$ cat src/rtl/cpu_ctrl_pkg.sv
// Shared types and constants for the instruction-cycle controller:
// FSM state encoding, opcode values and the last-execute-step table.
package cpu_ctrl_pkg;

  localparam int T_W = 8;

  typedef enum logic [2:0] {
    S_FETCH = 3'd0,
    S_DEC   = 3'd1,
    S_IND   = 3'd2,
    S_EXEC  = 3'd3,
    S_HALT  = 3'd4,
    S_ERR   = 3'd5
  } state_t;

  localparam logic [2:0] OP_AND = 3'd0;
  localparam logic [2:0] OP_ADD = 3'd1;
  localparam logic [2:0] OP_LDA = 3'd2;
  localparam logic [2:0] OP_STA = 3'd3;
  localparam logic [2:0] OP_BUN = 3'd4;
  localparam logic [2:0] OP_BSA = 3'd5;
  localparam logic [2:0] OP_ISZ = 3'd6;
  localparam logic [2:0] OP_REG = 3'd7;

  // Timing index at which the given opcode finishes and clears the counter.
  function automatic logic [2:0] last_step(input logic [2:0] op);
    logic [2:0] ls;
    case (op)
      OP_AND, OP_ADD, OP_LDA: ls = 3'd5;
      OP_STA, OP_BUN:         ls = 3'd4;
      OP_BSA:                 ls = 3'd5;
      OP_ISZ:                 ls = 3'd6;
      default:                ls = 3'd3;
    endcase
    return ls;
  endfunction

endpackage

$ cat src/rtl/instr_cycle_ctrl_if.sv
// Bundle between the sequence counter / datapath and the instruction-cycle
// controller. The controller uses the master modport.
interface instr_cycle_ctrl_if #(parameter int CNT_W = 16);
  import cpu_ctrl_pkg::*;

  logic [T_W-1:0]   timing;
  logic [2:0]       ir_op;
  logic             ir_i;
  logic             halt_req;
  logic             run;
  logic             sc_clr;
  logic             ar_ld_pc;
  logic             ir_ld;
  logic             pc_inr;
  logic             ar_ld_ir;
  logic             ar_ld_mem;
  logic             exec_en;
  logic [2:0]       exec_step;
  logic             halted;
  logic             seq_err;
  logic [CNT_W-1:0] instr_count;

  modport master (
    input  timing, ir_op, ir_i, halt_req, run,
    output sc_clr, ar_ld_pc, ir_ld, pc_inr, ar_ld_ir, ar_ld_mem,
           exec_en, exec_step, halted, seq_err, instr_count
  );

  modport slave (
    output timing, ir_op, ir_i, halt_req, run,
    input  sc_clr, ar_ld_pc, ir_ld, pc_inr, ar_ld_ir, ar_ld_mem,
           exec_en, exec_step, halted, seq_err, instr_count
  );

endinterface

$ cat src/rtl/instr_cycle_ctrl_onehot_enc8.sv
// 8-bit one-hot to 3-bit index encoder; valid_onehot is high only when
// exactly one input bit is set.
module onehot_enc8 (
  input  logic [7:0] onehot,
  output logic [2:0] idx,
  output logic       valid_onehot
);

  always_comb begin
    idx = '0;
    for (int k = 0; k < 8; k++) begin
      if (onehot[k]) idx = idx | 3'(k);
    end
    valid_onehot = (onehot != 8'd0) && ((onehot & (onehot - 8'd1)) == 8'd0);
  end

endmodule

$ cat src/rtl/instr_cycle_ctrl.sv
// Instruction-cycle controller: steps fetch/decode/indirect/execute off the
// sequence counter's one-hot timing word. Optional checker: SEQ_CHECK_EN.
module instr_cycle_ctrl
  import cpu_ctrl_pkg::*;
#(
  parameter int CNT_W = 16
) (
  input logic               clk,
  input logic               reset_n,
  instr_cycle_ctrl_if.master bus
);

  logic [2:0]       step;
  logic             onehot_ok;
  state_t           state, state_nx;
  logic [2:0]       op_q, op_nx;
  logic [CNT_W-1:0] cnt_q;
  logic             retire;

  logic       sc_clr_c, ar_ld_pc_c, ir_ld_c, pc_inr_c, ar_ld_ir_c, ar_ld_mem_c;
  logic       exec_en_c, halted_c;
  logic [2:0] exec_step_c;

  onehot_enc8 u_enc (
    .onehot       (bus.timing),
    .idx          (step),
    .valid_onehot (onehot_ok)
  );

`ifdef SEQ_CHECK_EN
  logic [2:0] exp_q;
  logic       seq_err_q;
  logic       err;

  assign err = (state != S_ERR) && (!onehot_ok || (step != exp_q));
`endif

  always_comb begin
    state_nx    = state;
    op_nx       = op_q;
    retire      = 1'b0;
    sc_clr_c    = 1'b0;
    ar_ld_pc_c  = 1'b0;
    ir_ld_c     = 1'b0;
    pc_inr_c    = 1'b0;
    ar_ld_ir_c  = 1'b0;
    ar_ld_mem_c = 1'b0;
    exec_en_c   = 1'b0;
    exec_step_c = 3'd0;
    halted_c    = 1'b0;

    // A zero or multi-hot timing word produces no strobe and holds state.
    case (state)
      S_FETCH: begin
        if (onehot_ok && step == 3'd0) begin
          ar_ld_pc_c = 1'b1;
        end else if (onehot_ok && step == 3'd1) begin
          ir_ld_c  = 1'b1;
          pc_inr_c = 1'b1;
          state_nx = S_DEC;
        end
      end
      S_DEC: begin
        if (onehot_ok && step == 3'd2) begin
          ar_ld_ir_c = 1'b1;
          op_nx      = bus.ir_op;
          if (bus.ir_op == OP_REG)  state_nx = S_EXEC;
          else if (bus.ir_i)        state_nx = S_IND;
          else                      state_nx = S_EXEC;
        end
      end
      S_IND: begin
        if (onehot_ok && step == 3'd3) begin
          ar_ld_mem_c = 1'b1;
          state_nx    = S_EXEC;
        end
      end
      S_EXEC: begin
        if (onehot_ok) begin
          exec_en_c   = 1'b1;
          exec_step_c = step;
          if (step == last_step(op_q)) begin
            sc_clr_c = 1'b1;
            retire   = 1'b1;
            state_nx = bus.halt_req ? S_HALT : S_FETCH;
          end
        end
      end
      S_HALT: begin
        halted_c = 1'b1;
        // The run cycle doubles as the fetch T0 of the next instruction.
        if (bus.run) begin
          ar_ld_pc_c = 1'b1;
          state_nx   = S_FETCH;
        end else begin
          sc_clr_c = 1'b1;
        end
      end
`ifdef SEQ_CHECK_EN
      S_ERR: begin
        sc_clr_c = 1'b1;
      end
`endif
      default: begin
        state_nx = S_FETCH;
      end
    endcase

`ifdef SEQ_CHECK_EN
    if (err) begin
      state_nx    = S_ERR;
      op_nx       = op_q;
      retire      = 1'b0;
      sc_clr_c    = 1'b0;
      ar_ld_pc_c  = 1'b0;
      ir_ld_c     = 1'b0;
      pc_inr_c    = 1'b0;
      ar_ld_ir_c  = 1'b0;
      ar_ld_mem_c = 1'b0;
      exec_en_c   = 1'b0;
      exec_step_c = 3'd0;
      halted_c    = 1'b0;
    end
`endif
  end

  always_ff @(posedge clk or negedge reset_n) begin
    if (!reset_n) begin
      state <= S_FETCH;
      op_q  <= '0;
      cnt_q <= '0;
    end else begin
      state <= state_nx;
      op_q  <= op_nx;
      if (retire) cnt_q <= cnt_q + CNT_W'(1);
    end
  end

`ifdef SEQ_CHECK_EN
  // Expected step restarts at T0 after every counter clear.
  always_ff @(posedge clk or negedge reset_n) begin
    if (!reset_n) begin
      exp_q     <= 3'd0;
      seq_err_q <= 1'b0;
    end else begin
      exp_q     <= sc_clr_c ? 3'd0 : 3'(step + 3'd1);
      seq_err_q <= seq_err_q | err;
    end
  end

  assign bus.seq_err = seq_err_q;
`else
  assign bus.seq_err = 1'b0;
`endif

  // Strobes are forced low for the whole time reset is asserted.
  assign bus.sc_clr      = reset_n & sc_clr_c;
  assign bus.ar_ld_pc    = reset_n & ar_ld_pc_c;
  assign bus.ir_ld       = reset_n & ir_ld_c;
  assign bus.pc_inr      = reset_n & pc_inr_c;
  assign bus.ar_ld_ir    = reset_n & ar_ld_ir_c;
  assign bus.ar_ld_mem   = reset_n & ar_ld_mem_c;
  assign bus.exec_en     = reset_n & exec_en_c;
  assign bus.exec_step   = reset_n ? exec_step_c : 3'd0;
  assign bus.halted      = reset_n & halted_c;
  assign bus.instr_count = cnt_q;

endmodule

$ cat src/flat_wrapper.sv
// flat-port wrapper written by rule: the top's interface ports become plain ports
module instr_cycle_ctrl_flat import cpu_ctrl_pkg::*;
#(
  parameter int CNT_W = 16
)
  (clk, reset_n, bus_timing, bus_ir_op, bus_ir_i, bus_halt_req, bus_run, bus_sc_clr, bus_ar_ld_pc, bus_ir_ld, bus_pc_inr, bus_ar_ld_ir, bus_ar_ld_mem, bus_exec_en, bus_exec_step, bus_halted, bus_seq_err, bus_instr_count);
  instr_cycle_ctrl_if #(.CNT_W(CNT_W)) bus_i ();
  input logic clk;
  input logic reset_n;
  input wire logic [$bits(bus_i.timing)-1:0] bus_timing;
  input wire logic [$bits(bus_i.ir_op)-1:0] bus_ir_op;
  input wire logic [$bits(bus_i.ir_i)-1:0] bus_ir_i;
  input wire logic [$bits(bus_i.halt_req)-1:0] bus_halt_req;
  input wire logic [$bits(bus_i.run)-1:0] bus_run;
  output wire logic [$bits(bus_i.sc_clr)-1:0] bus_sc_clr;
  output wire logic [$bits(bus_i.ar_ld_pc)-1:0] bus_ar_ld_pc;
  output wire logic [$bits(bus_i.ir_ld)-1:0] bus_ir_ld;
  output wire logic [$bits(bus_i.pc_inr)-1:0] bus_pc_inr;
  output wire logic [$bits(bus_i.ar_ld_ir)-1:0] bus_ar_ld_ir;
  output wire logic [$bits(bus_i.ar_ld_mem)-1:0] bus_ar_ld_mem;
  output wire logic [$bits(bus_i.exec_en)-1:0] bus_exec_en;
  output wire logic [$bits(bus_i.exec_step)-1:0] bus_exec_step;
  output wire logic [$bits(bus_i.halted)-1:0] bus_halted;
  output wire logic [$bits(bus_i.seq_err)-1:0] bus_seq_err;
  output wire logic [$bits(bus_i.instr_count)-1:0] bus_instr_count;
  assign bus_i.timing = bus_timing;
  assign bus_i.ir_op = bus_ir_op;
  assign bus_i.ir_i = bus_ir_i;
  assign bus_i.halt_req = bus_halt_req;
  assign bus_i.run = bus_run;
  assign bus_sc_clr = bus_i.sc_clr;
  assign bus_ar_ld_pc = bus_i.ar_ld_pc;
  assign bus_ir_ld = bus_i.ir_ld;
  assign bus_pc_inr = bus_i.pc_inr;
  assign bus_ar_ld_ir = bus_i.ar_ld_ir;
  assign bus_ar_ld_mem = bus_i.ar_ld_mem;
  assign bus_exec_en = bus_i.exec_en;
  assign bus_exec_step = bus_i.exec_step;
  assign bus_halted = bus_i.halted;
  assign bus_seq_err = bus_i.seq_err;
  assign bus_instr_count = bus_i.instr_count;
  instr_cycle_ctrl #(.CNT_W(CNT_W)) u_core (.clk(clk), .reset_n(reset_n), .bus(bus_i));
endmodule
$ cat config.mk
export PLATFORM = asap7
export DESIGN_NAME = instr_cycle_ctrl_flat
export DESIGN_NICKNAME = d
export VERILOG_FILES = /design/src/rtl/cpu_ctrl_pkg.sv /design/src/rtl/instr_cycle_ctrl_if.sv /design/src/rtl/instr_cycle_ctrl_onehot_enc8.sv /design/src/rtl/instr_cycle_ctrl.sv /design/src/flat_wrapper.sv
export SDC_FILE = /design/constraint.sdc
export NUM_CORES = 1
export LEC_CHECK = 0
export ABC_AREA = 1
export BUFFER_PORTS_ARGS = -buffer_cell BUFx2_ASAP7_75t_R
export CAP_MARGIN = 10
export CORE_MARGIN = 3
export CORE_UTILIZATION = 45
export CORNER = TC
export DETAILED_ROUTE_END_ITERATION = 16
export GPL_TIMING_DRIVEN = 1
export PLACE_DENSITY = 0.71
export RECOVER_POWER = 50
export SLEW_MARGIN = 20
export SYNTH_ARGS = -nofsm -noshare
export SYNTH_HDL_FRONTEND = slang
export SYNTH_SLANG_ARGS = --single-unit
$ cat constraint.sdc
# times in ps, capacitances in fF
create_clock -name clk -period 330 [get_ports clk]
set_input_delay 0 -clock clk [delete_from_list [all_inputs] [get_ports clk]]
set_output_delay 0 -clock clk [all_outputs]
set_load 3 [all_outputs]
Word-level counts from Yosys, hierarchy flattened
Index checks and enable logic that the tools add are counted.
W data, S select, Z words.
{ "totals": {"register_bits": 22, "out_inout_bits": 28} }
{ "op_classes": {"n_addsub": 2, "n_eq_ne": 22, "n_mux": 42, "bitwise": 8, "n_reduce_logical": 14} }
{ "ops": {"columns": ["op", "n"], "rows": [
  ["$mux W3", 18],
  ["$eq A3 B2 Y1 const B", 6],
  ["$mux W1", 18],
  ["$add A16 B1 Y16 const B", 1],
  ["$eq A3 B3 Y1 const B", 5],
  ["$pmux W3 S5", 1],
  ["$ne A2 B1 Y1 const B", 5],
  ["$eq A3 B1 Y1 const B", 3],
  ["$logic_not A3 Y1", 3],
  ["$pmux W3 S3", 1],
  ["$and A8 B8 Y8", 1],
  ["$logic_not A8 Y1", 1],
  ["$reduce_bool A8 Y1", 1],
  ["$sub A8 B1 Y8 const B", 1],
  ["$and A1 B1 Y1", 7],
  ["$reduce_and A7 Y1", 1],
  ["$logic_and A1 B1 Y1", 5],
  ["$mux W2", 2],
  ["$ne A2 B2 Y1 const B", 2],
  ["$pmux W1 S2", 2],
  ["$reduce_or A4 Y1", 1],
  ["$eq A3 B3 Y1", 1],
  ["$reduce_and A2 Y1", 1],
  ["$reduce_or A2 Y1", 1]
]} }

Longest topological paths before layout
{ "logic_depth": {"word_depth": 13, "depth_mapped": 11} }

Cells and area by module
Synthesis repeated with hierarchy kept, for this count alone.
{ "hier_totals": {"hier_cells": 223, "hier_area_um2": 27.921} }
{ "by_module_without_submodules": {"columns": ["module", "instances", "cells_per_inst", "area_each_um2", "seq_area_each_um2"], "rows": [
  ["instr_cycle_ctrl", 1, 195, 25.311, 8.340],
  ["onehot_enc8", 1, 28, 2.610, 0.000]
]} }

Worst setup path before layout
No wires, ideal clock.
{ "synth_timing": {"path_type": "register to register", "startpoint": "reg u_core.op_q[2]", "endpoint": "reg u_core.cnt_q[2] (netlist: u_core.bus.instr_count[2])", "setup_time_ps": 23.5, "arrival_ps": 274.7, "t_required_ps": 306.5, "slack_ps": 31.7, "path_stages_with_launch": 11, "n_path_buf": 2, "cell_sequence": "DFFASRHQNx1 NOR2x1 NAND2x1 XNOR2x1 NAND2x1 NOR2x1 AND3x1 BUFx6f BUFx3 NAND2x1 AOI21x1"} }
{ "synth_between": {"elab_chain_cells": 9, "word_cells_on_any_way": 16, "classes_between": "eq/ne (7); mux (6); reduce/logical (3)"} }
{ "synth_rtl": {"columns": ["item", "line", "source"], "rows": [
  ["from (decl)", "instr_cycle_ctrl.sv:16", "logic [2:0] op_q, op_nx;"],
  ["from (signal assigned)", "instr_cycle_ctrl.sv:134", "op_q <= op_nx;"],
  ["$eq A3 B1 Y1, or another cell as far along", "cpu_ctrl_pkg.sv:28", "case (op)"],
  ["$reduce_or A4 Y1 (no source line) / $reduce_or A2 Y1 (equally long branches)", null, null],
  ["$pmux W3 S3 *", "cpu_ctrl_pkg.sv:28", null],
  ["$mux W3 *", "instr_cycle_ctrl.sv:79", "if (onehot_ok) begin"],
  ["$mux W3 *", "instr_cycle_ctrl.sv:53", "case (state)"],
  ["$eq A3 B3 Y1 *", "instr_cycle_ctrl.sv:82", "if (step == last_step(op_q)) begin"],
  ["$mux W1 *", "instr_cycle_ctrl.sv:82", null],
  ["$mux W1 *", "instr_cycle_ctrl.sv:79", null],
  ["$mux W1 *", "instr_cycle_ctrl.sv:53", null],
  ["to (signal assigned)", "instr_cycle_ctrl.sv:135", "if (retire) cnt_q <= cnt_q + CNT_W'(1);"],
  ["to (decl)", "instr_cycle_ctrl.sv:17", "logic [CNT_W-1:0] cnt_q;"]
]} }
Mark *: on every way between the ends. The rest lies on a longest branch, timed or not. The select of a mux whose other input is x is not followed.
A chain may end at the register's enable or synchronous reset.

Worst setup path after layout
{ "layout_timing": {"startpoint": "reg u_core.op_q[1]", "endpoint": "out bus_sc_clr"} }
{ "layout_between": {"elab_chain_cells": 10, "word_cells_on_any_way": 17, "classes_between": "eq/ne (7); mux (6); bitwise (1); reduce/logical (3)"} }
{ "layout_rtl": {"columns": ["item", "line", "source"], "rows": [
  ["$eq A3 B1 Y1, or another cell as far along", "cpu_ctrl_pkg.sv:28", null],
  ["$reduce_or A4 Y1 (no source line) / $reduce_or A2 Y1 (equally long branches)", null, null],
  ["$pmux W3 S3 *", "cpu_ctrl_pkg.sv:28", null],
  ["$mux W3 *", "instr_cycle_ctrl.sv:79", null],
  ["$mux W3 *", "instr_cycle_ctrl.sv:53", null],
  ["$eq A3 B3 Y1 *", "instr_cycle_ctrl.sv:82", null],
  ["$mux W1 *", "instr_cycle_ctrl.sv:82", null],
  ["$mux W1 *", "instr_cycle_ctrl.sv:79", null],
  ["$pmux W1 S2 *", "instr_cycle_ctrl.sv:53", null],
  ["$and A1 B1 Y1 *", "instr_cycle_ctrl.sv:157", "assign bus.sc_clr = reset_n & sc_clr_c;"],
  ["to (decl)", "flat_wrapper.sv:15", "output wire logic [$bits(bus_i.sc_clr)-1:0] bus_sc_clr;"]
]} }
Marked as above.

==> metrics.cfg <==
[run_status]
outcome=complete, but fails checks
violations_in_the_final_reports=hold timing

[detailed_routing]
drt_pre_antenna_iters=4
detail_route.wl_per_cell_um=1.52
dr.first_iter.drc_count=35
vias_per_instance=5.37
remaining_drc_errors=0
routed-via-count=1950
postRouteWirelength_um=552
route.antenna.remaining_nets=0

[timing]
maximum_frequency_from_static_timing_analysis_mhz=3100
fin_crit_sh_pct=97.7
fin_skew_ps=5.36
min_period_ps=322
finalHoldViolations=3
rsz0062_at_grt=yes
slew_headroom_pct=68.7
setup_violations=0
hold-worst-slack_ps=-0.259
worstMarginPinSlew_ps=100
final-max-slew-violation-count=0

[floorplanning]
die_area_um2=188
num_io_pins=44
chipWidth_um=13.7
initial_util_pct=48.1
die_h_um=13.7
floorplan.core_area_um2=55.9
rows=27

[cts]
max-clock-path-buffers=2
total_cts_buffers=3
cts.htree.levels=1
cts.root.buffer_cell=BUFx2_ASAP7_75t_R
clkLatencyLatePin_ps=48
cts_tree=done
clkTransAtPathRegs_ps=38
clock-sinks=22

[critical_path]
reg2reg_to=u_core.bus.instr_count[3]
r2r_cells=10
critPathCaptureType=output pin
worst-setup-path-type=flip-flop to output pin
worst-endpoint-required_ps=330
worstReg2RegStart=u_core.op_q[1]
path_max_fanout=3
worstSetupStartpointType=flip-flop
timing.reg2reg.setup_slack_ps=9
crit_arrival_ps=322

[finish]
num_antenna_cells=0
ratio_of_cells_with_drive_above_1_in_the_final_layout_pct=38.5
final-instance-count-excl-fill=363
syn2layout_area_growth_pct=30.1
final_nets=326
num-fill-cells=357

[global_route]
gr_usage_total_pct=3.60
grt_pass1_vias=1888
grt_max_degree=23
sum_of_overflow_across_all_layers_after_global_routing=0
grt_first_pass_wirelength_um=900

[placed_design]
gpl.final_weighted_congestion=0.534
dp_hpwl_um=453
number_of_placed_instances_taps_included=332
buffer_ports.inserted=42

[synth]
synth_seq_area_share_pct=31.0
synthesis.area_per_instance_um2=0.124
synthesis.area_um2=26.9
synth_warnings=1
postSynthRegisterBits=22
synth.distinct_cells=31
post_synth_inst_count=216

[power]
power.ir.vdd_worst_uv=1600
leakage_nw=33.2
power_density_mw_per_mm2=6550

[min_path]
worstHoldPathType=input port to asynchronous set/reset pin

[run]
max_capacitance_violation_total=0

[cells in the final DEF, fill, tap and decap left out, types with 4 or more instances in the layout]
cell / instances
AO21x1_ASAP7_75t_R: 5
OAI21x1_ASAP7_75t_R: 8
AND2x2_ASAP7_75t_R: 8
XOR2x2_ASAP7_75t_R: 15
AO21x2_ASAP7_75t_R: 8
AOI21x1_ASAP7_75t_R: 6
AND3x1_ASAP7_75t_R: 7
BUFx2_ASAP7_75t_R: 60
INVx1_ASAP7_75t_R: 36
NOR2x2_ASAP7_75t_R: 4
DFFASRHQNx1_ASAP7_75t_R: 22
NAND2x1_ASAP7_75t_R: 35
TIEHIx1_ASAP7_75t_R: 22
BUFx3_ASAP7_75t_R: 13
NOR2x1_ASAP7_75t_R: 31
[state kept, by name (all words and copies together) (netlist names)]
signal and count:
u_core.bus.instr_count 16, u_core.op_q 3, u_core.state 3
[per-stage QoR]
step / instance area (um^2) / utilization (%) / total power, mW / setup WS [ps] / setup TNS (ps)
6_report: 35.0 / 62.6 / 0.229 / 7.64 / 0
5_1_grt: 35.0 / 62.6 / 0.240 / -4.75 / -4.75
4_1_cts: 34.3 / 61.3 / 0.230 / 6.32 / 0
3_5_place_dp: 32.2 / 57.6 / 0.184 / 25.2 / 0
3_3_place_gp: 32.2 / 57.6 / 0.184 / 30.9 / 0
2_1_floorplan: 27.8 / - / 0.169 / 31.7 / 0
[critical path, cell delays in order, from the launching register on]
cell and delay (ps):
DFFASRHQNx1_ASAP7_75t_R 74, NOR2x1_ASAP7_75t_R 23, BUFx3_ASAP7_75t_R 23, XNOR2x2_ASAP7_75t_R 35, NAND2x1_ASAP7_75t_R 14, NOR2x1_ASAP7_75t_R 15
AND3x4_ASAP7_75t_R 29, BUFx6f_ASAP7_75t_R 17, OA21x2_ASAP7_75t_R 24, BUFx6f_ASAP7_75t_R 18
[per-layer routing]
metal  up-vias  global-route usage, %  routed length, um
M7           -                      0                  0
M4          33                   1.81                 49
M6           0                      0                  0
M1         816                      -                  -
M2        1027                   6.68                188
M5           0                   1.42                 39
M3          74                   7.53                275
[power by group]
part           switching [mW]  internal, mW  total [mW]
sequential            0.00728        0.0729      0.0802
clock                  0.0235        0.0196      0.0430
combinational          0.0662        0.0397       0.106
total                  0.0969         0.132       0.229
[synth_stat cells]
cell type / n / area, um^2
AO32x1_ASAP7_75t_R: 1 / 0.117
NOR3x1_ASAP7_75t_R: 3 / 0.481
XOR2x2_ASAP7_75t_R: 15 / 2.41
XNOR2x2_ASAP7_75t_R: 1 / 0.160
NAND3x1_ASAP7_75t_R: 3 / 0.481
AOI22x1_ASAP7_75t_R: 1 / 0.146
NAND2x1_ASAP7_75t_R: 35 / 3.06
TIELOx1_ASAP7_75t_R: 1 / 0.0437
AND3x1_ASAP7_75t_R: 8 / 0.700
NAND2x2_ASAP7_75t_R: 3 / 0.437
NOR2x2_ASAP7_75t_R: 4 / 0.583
XOR2x1_ASAP7_75t_R: 2 / 0.350
NOR2x1_ASAP7_75t_R: 31 / 2.71
TIEHIx1_ASAP7_75t_R: 1 / 0.0437
AND4x1_ASAP7_75t_R: 2 / 0.204
OA21x2_ASAP7_75t_R: 1 / 0.102
INVx3_ASAP7_75t_R: 1 / 0.0729
OAI21x1_ASAP7_75t_R: 8 / 0.933
BUFx2_ASAP7_75t_R: 2 / 0.146
OR3x1_ASAP7_75t_R: 1 / 0.0875
BUFx3_ASAP7_75t_R: 1 / 0.0875
XNOR2x1_ASAP7_75t_R: 2 / 0.350
AO21x1_ASAP7_75t_R: 5 / 0.437
INVx1_ASAP7_75t_R: 36 / 1.57
DFFASRHQNx1_ASAP7_75t_R: 22 / 8.34
AOI21x1_ASAP7_75t_R: 6 / 0.700
OR4x1_ASAP7_75t_R: 2 / 0.204
AND2x2_ASAP7_75t_R: 8 / 0.700
AO21x2_ASAP7_75t_R: 8 / 0.816
BUFx6f_ASAP7_75t_R: 1 / 0.146
BUFx12f_ASAP7_75t_R: 1 / 0.262
[how the worst max path moves through the flow]
stage                               from                   endpoint  slack (ps)  cells past startpoint
after floorplan           u_core.op_q[2]  u_core.bus.instr_count[2]          32                     10
after global placement    u_core.op_q[1]  u_core.bus.instr_count[3]          31                      9
after detailed placement  u_core.op_q[1]  u_core.bus.instr_count[3]          25                      9
after CTS                 u_core.op_q[2]                 bus_sc_clr           6                      9
after global routing      u_core.op_q[1]                 bus_sc_clr          -5                      9
final                     u_core.op_q[1]                 bus_sc_clr           8                      9
[layout make-up]
type | count | area, um^2 | area share [%]
Multi-Input combinational cell | 150 | 16.3 | 46.6
Sequential cell | 22 | 8.34 | 23.8
Timing Repair Buffer | 73 | 5.73 | 16.4
Inverter | 37 | 1.65 | 4.71
Tap cell | 54 | 1.57 | 4.50
Tie cell | 23 | 1.01 | 2.88
Clock buffer | 4 | 0.394 | 1.13
[timing repair]
| item | 4_1_cts | 5_1_grt |
|---|---|---|
| resized for setup | 3 | 3 |
| endpoints found under the hold margin | 27 | 0 |
| hold buffers | 16 | 0 |
| cloned | 0 | 0 |
| pin swaps | 3 | 4 |
| setup endpoints to repair | 1 | 1 |
| setup buffers | 5 | 6 |
[cell families (layout without fill, tap and decap cells)]
| logic type | Yosys count | count (layout) | share of synthesized area, % |
|---|---|---|---|
| simple gates | 100 | 100 | 35.9 |
| flops | 22 | 22 | 31.0 |
| xor+xnor | 20 | 20 | 12.1 |
| compound gates | 30 | 30 | 12.1 |
| other cells | 2 | 23 | 0.325 |
| buf+inv | 42 | 114 | 8.51 |
Note: power is estimated with default switching activity, not from simulation.
